--- src/rtl/tdm_pkg.sv ---
// tdm_pkg: shared types and constants for the TDM demultiplexer.
//   state_t  : sync FSM states (HUNT, LOCKED)
//   ctl_t    : per-cycle control from the sync FSM to the datapath
//   ERR_W    : width of the saturating sync-error counter
//   DEF_*    : default slot count and miss limit
package tdm_pkg;
  typedef enum logic {HUNT = 1'b0, LOCKED = 1'b1} state_t;

  localparam int ERR_W          = 8;
  localparam int SLOT_W         = 4;   // covers up to 16 slots
  localparam int MISS_W         = 4;   // covers a miss limit up to 15
  localparam int DEF_NUM_CH     = 2;
  localparam int DEF_MISS_LIMIT = 3;

  typedef struct packed {
    logic              cap;       // sample serial_in this cycle
    logic [SLOT_W-1:0] idx;       // shadow slot to write
    logic              complete;  // last slot of a good frame
    logic              realign;   // misaligned sync, restart frame
  } ctl_t;
endpackage

--- src/rtl/tdm_sync_fsm.sv ---
// tdm_sync_fsm: frame alignment FSM with slot counter and miss counter.
//   clk, rst_n  : clock, async active-low reset
//   frame_sync  : slot-0 marker from the line
//   ctl         : sample/complete/realign strobes for the datapath
//   locked      : state == LOCKED, driven straight from the state flop
module tdm_sync_fsm import tdm_pkg::*; #(
  parameter int NUM_CH     = DEF_NUM_CH,
  parameter int MISS_LIMIT = DEF_MISS_LIMIT
) (
  input  logic clk,
  input  logic rst_n,
  input  logic frame_sync,
  output ctl_t ctl,
  output logic locked
);
  localparam logic [SLOT_W-1:0] LAST = SLOT_W'(NUM_CH - 1);

  state_t            state_q, state_d;
  logic [SLOT_W-1:0] slot_q, slot_d;
  logic [MISS_W-1:0] miss_q, miss_d, miss_inc;

  assign miss_inc = miss_q + 1'b1;
  assign locked   = (state_q == LOCKED);

  always_ff @(posedge clk or negedge rst_n) begin
    if (!rst_n) begin
      state_q <= HUNT;
      slot_q  <= '0;
      miss_q  <= '0;
    end else begin
      state_q <= state_d;
      slot_q  <= slot_d;
      miss_q  <= miss_d;
    end
  end

  always_comb begin
    state_d = state_q;
    slot_d  = slot_q;
    miss_d  = miss_q;
    ctl     = '0;
    case (state_q)
      HUNT: begin
        if (frame_sync) begin
          state_d = LOCKED;
          slot_d  = SLOT_W'(1);
          miss_d  = '0;
          ctl.cap = 1'b1;
        end
      end
      LOCKED: begin
        if (slot_q == '0) begin
          // Frame boundary: a missing sync is tolerated (flywheel) until
          // the limit is hit, then the partial frame is abandoned.
          if (!frame_sync && (miss_inc >= MISS_W'(MISS_LIMIT))) begin
            state_d = HUNT;
            slot_d  = '0;
            miss_d  = '0;
          end else begin
            miss_d  = frame_sync ? '0 : miss_inc;
            ctl.cap = 1'b1;
            slot_d  = SLOT_W'(1);
          end
        end else if (frame_sync) begin
          // Sync in the wrong slot wins over frame completion: restart
          // the frame with this bit as slot 0.
          ctl.realign = 1'b1;
          ctl.cap     = 1'b1;
          slot_d      = SLOT_W'(1);
          miss_d      = '0;
        end else begin
          ctl.cap = 1'b1;
          ctl.idx = slot_q;
          if (slot_q == LAST) begin
            ctl.complete = 1'b1;
            slot_d       = '0;
          end else begin
            slot_d = slot_q + 1'b1;
          end
        end
      end
      default: state_d = HUNT;
    endcase
  end
endmodule

--- src/rtl/tdm_demux.sv ---
// tdm_demux: serial TDM line to parallel channel bits.
//   clk, rst_n  : clock, async active-low reset
//   serial_in   : one slot bit per cycle
//   frame_sync  : high with the slot-0 bit
//   ch_out      : slot k of the last complete frame on bit k
//   frame_valid : one-cycle pulse when ch_out updates
//   locked      : FSM in LOCKED
//   sync_err    : one-cycle pulse on a misaligned sync
//   err_cnt     : saturating count of sync_err events
module tdm_demux import tdm_pkg::*; #(
  parameter int NUM_CH     = DEF_NUM_CH,
  parameter int MISS_LIMIT = DEF_MISS_LIMIT
) (
  input  logic              clk,
  input  logic              rst_n,
  input  logic              serial_in,
  input  logic              frame_sync,
  output logic [NUM_CH-1:0] ch_out,
  output logic              frame_valid,
  output logic              locked,
  output logic              sync_err,
  output logic [ERR_W-1:0]  err_cnt
);
  ctl_t              ctl;
  logic [NUM_CH-1:0] shadow;

  tdm_sync_fsm #(
    .NUM_CH     (NUM_CH),
    .MISS_LIMIT (MISS_LIMIT)
  ) u_fsm (
    .clk        (clk),
    .rst_n      (rst_n),
    .frame_sync (frame_sync),
    .ctl        (ctl),
    .locked     (locked)
  );

  always_ff @(posedge clk or negedge rst_n) begin
    if (!rst_n) begin
      shadow      <= '0;
      ch_out      <= '0;
      frame_valid <= 1'b0;
      sync_err    <= 1'b0;
      err_cnt     <= '0;
    end else begin
      frame_valid <= ctl.complete;
      sync_err    <= ctl.realign;
      if (ctl.realign) begin
        // Drop the partial frame; the current bit becomes slot 0.
        shadow    <= '0;
        shadow[0] <= serial_in;
        if (err_cnt != '1) err_cnt <= err_cnt + 1'b1;
      end else if (ctl.cap) begin
        for (int i = 0; i < NUM_CH; i++)
          if (ctl.idx == SLOT_W'(i)) shadow[i] <= serial_in;
      end
      // Last slot bit bypasses the shadow so ch_out lands 1 clk later.
      if (ctl.complete) ch_out <= {serial_in, shadow[NUM_CH-2:0]};
    end
  end
endmodule

--- config.mk ---
export PLATFORM = asap7
export DESIGN_NAME = tdm_demux
export DESIGN_NICKNAME = d
export VERILOG_FILES = /design/src/rtl/tdm_pkg.sv /design/src/rtl/tdm_sync_fsm.sv /design/src/rtl/tdm_demux.sv
export SDC_FILE = /design/constraint.sdc
export NUM_CORES = 1
export LEC_CHECK = 0
export BUFFER_PORTS_ARGS = -buffer_cell BUFx2_ASAP7_75t_R
export CAP_MARGIN = 10
export CORE_ASPECT_RATIO = 1.1
export CORE_MARGIN = 1
export CORE_UTILIZATION = 61
export CORNER = TC
export CTS_CLUSTER_DIAMETER = 8
export DETAILED_ROUTE_END_ITERATION = 8
export PLACE_DENSITY = 0.85
export SYNTH_ARGS = -nofsm -noshare
export SYNTH_HDL_FRONTEND = slang
export SYNTH_HIERARCHICAL = 1
export SYNTH_MINIMUM_KEEP_SIZE = 0
export SYNTH_SLANG_ARGS = --single-unit
export TNS_END_PERCENT = 20
--- constraint.sdc ---
# times in ps, capacitances in fF
create_clock -name clk -period 910 [get_ports clk]
set_input_delay 182 -clock clk [delete_from_list [all_inputs] [get_ports clk]]
set_output_delay 182 -clock clk [all_outputs]
set_load 1 [all_outputs]
---- Yosys cells after proc, flatten, opt, wreduce, memory -nomap -nowiden ----
Index checks and enable logic that the tools add are counted.
word-level totals
  bits in registers ....................... 22
  input bits .............................. 4
  output and inout port bits .............. 13
  logic and storage cells ................. 46
operators by class
  add/sub/neg operators ................... 3
  $lt $le $gt $ge ......................... 1
  equality and inequality tests ........... 3
  mux-type cells .......................... 22
  bitwise logic cells ..................... 1
  reductions and logical operators ........ 8
operator list
  operator                                                                              count
  4-bit two-way mux                                                                     8
  4-bit case mux with 2 select lines                                                    2
  6-bit two-way mux                                                                     2
  4-bit by 1-bit adder with 4-bit output (second input constant)                        2
  8-bit by 1-bit adder with 8-bit output (second input constant)                        1
  4-bit logical NOT                                                                     2
  1-bit two-way mux                                                                     8
  8-bit inequality test (second input constant)                                         1
  5-bit two-way mux                                                                     1
  4-bit by 1-bit == test with 1-bit output (second input constant)                      1
  4-bit by 2-bit greater-or-equal comparator with 1-bit output (second input constant)  1
  2-bit AND reduction                                                                   2
  2-bit nonzero test                                                                    2
  2-bit inequality test (second input constant)                                         1
  1-bit case mux with 2 select lines                                                    1
  1-bit logical AND                                                                     1
  1-bit logical NOT                                                                     1
  1-bit inverter                                                                        1

---- Logic depth before layout (Yosys ltp) ----
  depth after elaboration ................. 9
  depth in mapped cells ................... 9
  mapped depth without buffers ............ 7

---- Cells and area by module ----
Netlist, hierarchy kept.
modules (own cells, without submodules)
  module        instances  cells each  area an instance (sq um)  sequential area each (sq um)
  tdm_demux     1          58          8.792                     4.928
  tdm_sync_fsm  1          51          7.771                     3.412

---- Worst setup path after synthesis ----
Ideal clock, no wire load.
  path kind ............................... in2reg
  start ................................... input port frame_sync
  end ..................................... register err_cnt[7]
  setup time .............................. 26.7 ps
  arrival time ............................ 330.2 ps
  data required time ...................... 883.3 ps
  setup slack ............................. 553.0 ps
  cell stages on the path ................. 5
  buffers on the path ..................... 0
  path through ............................ AND3x1 -> INVx1 -> OR2x2 -> OR4x2 -> NAND2x2
on the way
  cells in the longest elaborated chain, start to end .. 4
RTL lines
  what                                  line                source
  start: declaration                    tdm_demux.sv:17     input logic frame_sync,
  1-bit two-way mux                     tdm_sync_fsm.sv:64  end else if (frame_sync) begin
  6-bit two-way mux                     tdm_sync_fsm.sv:52  if (slot_q == '0) begin
  6-bit two-way mux                     tdm_sync_fsm.sv:42  case (state_q)
  2-bit AND reduction (no source line)  -
  end signal: assignment                tdm_demux.sv:52     if (err_cnt != '1) err_cnt <= err_cnt + 1'b1;
  end: declaration                      tdm_demux.sv:22     output logic [ERR_W-1:0] err_cnt
Every way passes these cells.
A chain may end at the register's enable or synchronous reset.

---- Worst setup path in the final report ----
  start ................................... register u_fsm.state_q, in the netlist u_fsm/locked
  end ..................................... output port locked
RTL lines
  what                      line                source
  start: declaration        tdm_sync_fsm.sv:18  state_t state_q, state_d;
  start signal: assignment  tdm_sync_fsm.sv:31  state_q <= state_d;
  end: declaration          tdm_demux.sv:20     output logic locked,
No word-level cell between the ends.

==> out/metrics.csv <==
metric,value,unit
ant_nets,0,
synth_area,16.6,um^2
first_pass_iters,2,
cts_setup_buffers,0,
worst-setup-path-type,flip-flop to primary output,
grtUsageTotal,6.27,%
hold_buffers,0,
ios,17,
status,"finished, final reports clean",
dp_hpwl,200,um
cts_tree,built,
multi_input_area,7.13,um^2
die_area,52.0,um^2
drt-vias-per-instance,5.69,
gr-total-overflow,0,
syn_inst,109,
setup_violations,0,
gp_congestion,0.496,
ys_types,28,
synth_top_area_share,50.4,%
wl,250,um
htree_num_levels,1,
nFillCells,124,
report.final.hold_viol_count,0,
grt_start_max_net_pins,23,
avgSynthCellArea,0.152,um^2
peakVddDrop,1370,uV
area_delta_synth_final,20.4,%
tightest_slew,94.1,ps
timing.critical_path.fanout_max,8,
insertion_delay,47,ps
cp_cell_sequence,INVx2 -> BUFx2,
ys_ff_latch,22,
critPathLaunchType,flip-flop,
vias,1052,
cts_max_path_buffers,2,
post_cts_resized,0,
portBuffers,16,
powerDensity,2450,nW/um^2
yosys-top-cells-area,"DFFASRHQNx1 (50%), AOI21x1 (5.6%), INVx1 (4.8%)",
seqCellArea,8.34,um^2
row_count,19,
slew_headroom,70.6,%
diodes,0,
arrival,210,ps
maxCapViolCount,0,
clk_pin_slew,36,ps
fin_nets,152,
yosys_warnings,33,
coreArea,25.2,um^2
die_x,6.97,um
drive_gt1_share,31.3,%
numCtsBuffers,3,
end_kind,primary output,
numClockSinks,22,
root_buffer,BUFx2,
clock_skew,4.05,ps
leakagePower,14.5,nW
fin_ws,518,ps
grt_pass1_vias,994,
maxSlewViolCount,0,
slowest_stage,DFFASRHQNx1,
rsz0062_at_grt,false,
period_share,43.1,%
wire_per_inst,1.35,um
pre_cts_slack,517,ps
final.setup.tns,0,ps
fmax,2550,MHz
yosys.area.top_type,DFFASRHQNx1,
initial_utilization,65.7,%
drt_iter0_markers,16,
post-route-drc-count,0,
ys_seq_area_share,50.4,%
required,728,ps
period_minus_slack,392,ps
critPathMaxStageDelay,96,ps
hold_path.class,flip-flop to flip-flop,
chipHeight,7.47,um
final_util,79.1,%
grt_pass1_wl,435,um
-- metal layers --
metal	wire length, um	share of wire [%]	global-route usage, %	up-vias
M3	133	53	13.1	36
M6	0	0	0	0
M1	-	-	-	415
M2	93	37	13.5	587
M5	10	4.0	2.55	0
M7	0	0	0	-
M4	14	5.6	1.42	14
-- worst max-delay path, delay by kind of cell (launching register included) --
kind	cells	cell delay, ps
buffers and inverters	2	66
DFF	1	96
-- cell families (layout without fill, tap and decap cells) --
family	count (synthesis)	in the layout	share of synthesized area, %
other cells	2	22	0.528
compound gates	19	19	12.6
xor+xnor	3	3	2.90
simple gates	42	42	27.6
buf+inv	21	39	6.07
flops	22	22	50.4
-- state kept, by name (all words and copies together) (netlist names) --
register      count
frame_valid       1
shadow            1
err_cnt           8
u_fsm/locked      1
ch_out            2
sync_err          1
u_fsm/slot_q      4
u_fsm/miss_q      4
-- synthesized netlist by cell type, drive strengths merged --
| cell | n |
|---|---|
| AND3 | 7 |
| INV | 19 |
| NOR2 | 9 |
| OR3 | 2 |
| AND4 | 3 |
| OAI21 | 3 |
| AO21 | 2 |
| OA21 | 5 |
| OA211 | 1 |
| OR4 | 8 |
| DFFASRHQN | 22 |
| NAND3 | 1 |
| BUF | 2 |
| AND5 | 2 |
| TIEHI | 2 |
| AOI21 | 8 |
| OR2 | 2 |
| XNOR2 | 2 |
| XOR2 | 1 |
| NAND2 | 4 |
| AND2 | 3 |
| NOR3 | 1 |
-- cells in the final DEF (no fill, tap or decap), types with 2 or more instances in the layout --
master       count
BUFx2           19
XNOR2x2          2
AND2x2           3
AND4x2           3
AO21x1           2
AOI21x1          8
INVx1           18
NAND2x1          3
DFFASRHQNx1     22
OR2x2            2
OR3x1            2
OA21x2           5
TIEHIx1         22
OR4x1            4
AND3x1           7
OAI21x1          3
OR4x2            4
NOR2x1           8
-- final timing paths --
| kind | startpoint | endpoint | slack (ps) | cells after the start |
|---|---|---|---|---|
| setup / recovery | u_fsm/locked$_DFF_PN0_ | locked | 518 | 2 |
| hold / removal | shadow[0]$_DFFE_PN0P_ | shadow[0]$_DFFE_PN0P_ | 56 | 1 |
| setup reg to reg | u_fsm/slot_q[0]$_DFFE_PN0P_ | err_cnt[7]$_DFFE_PN0P_ | 581 | 7 |
| hold reg to reg | shadow[0]$_DFFE_PN0P_ | shadow[0]$_DFFE_PN0P_ | 56 | 1 |
| max in group asynchronous | rst_n | err_cnt[0]$_DFFE_PN0P_ | 744 | 1 |
| min in group asynchronous | rst_n | err_cnt[5]$_DFFE_PN0P_ | 141 | 1 |
-- final cells by class --
type | count | area share, %
sequential | 22 | 41.8
multi-input combinational | 64 | 35.7
timing repair buffer | 16 | 5.85
tap | 38 | 5.56
tie | 22 | 4.82
inverter | 19 | 4.24
clock buffer | 4 | 1.97
-- power by group --
part           internal, mW  switching, mW  leakage (nW)
Clock               0.00709        0.00838         0.443
Combinational       0.00385        0.00518          10.1
Sequential           0.0232        0.00126          3.93
-- metrics by stage --
| stage | cells | hold WS [ps] | cell area (um^2) | total power [mW] |
|---|---|---|---|---|
| finish | 185 | 56.4 | 19.9 | 0.0490 |
| global route | 185 | 59.3 | 19.9 | 0.0506 |
| CTS | 185 | 57.1 | 19.9 | 0.0493 |
| detailed placement | 181 | 59.6 | 19.6 | 0.0343 |
| global placement | 181 | 58.6 | 19.6 | 0.0341 |
| floorplan | 129 | 56.9 | 17.4 | 0.0320 |
No activity file was read; power rests on OpenSTA's default activity.
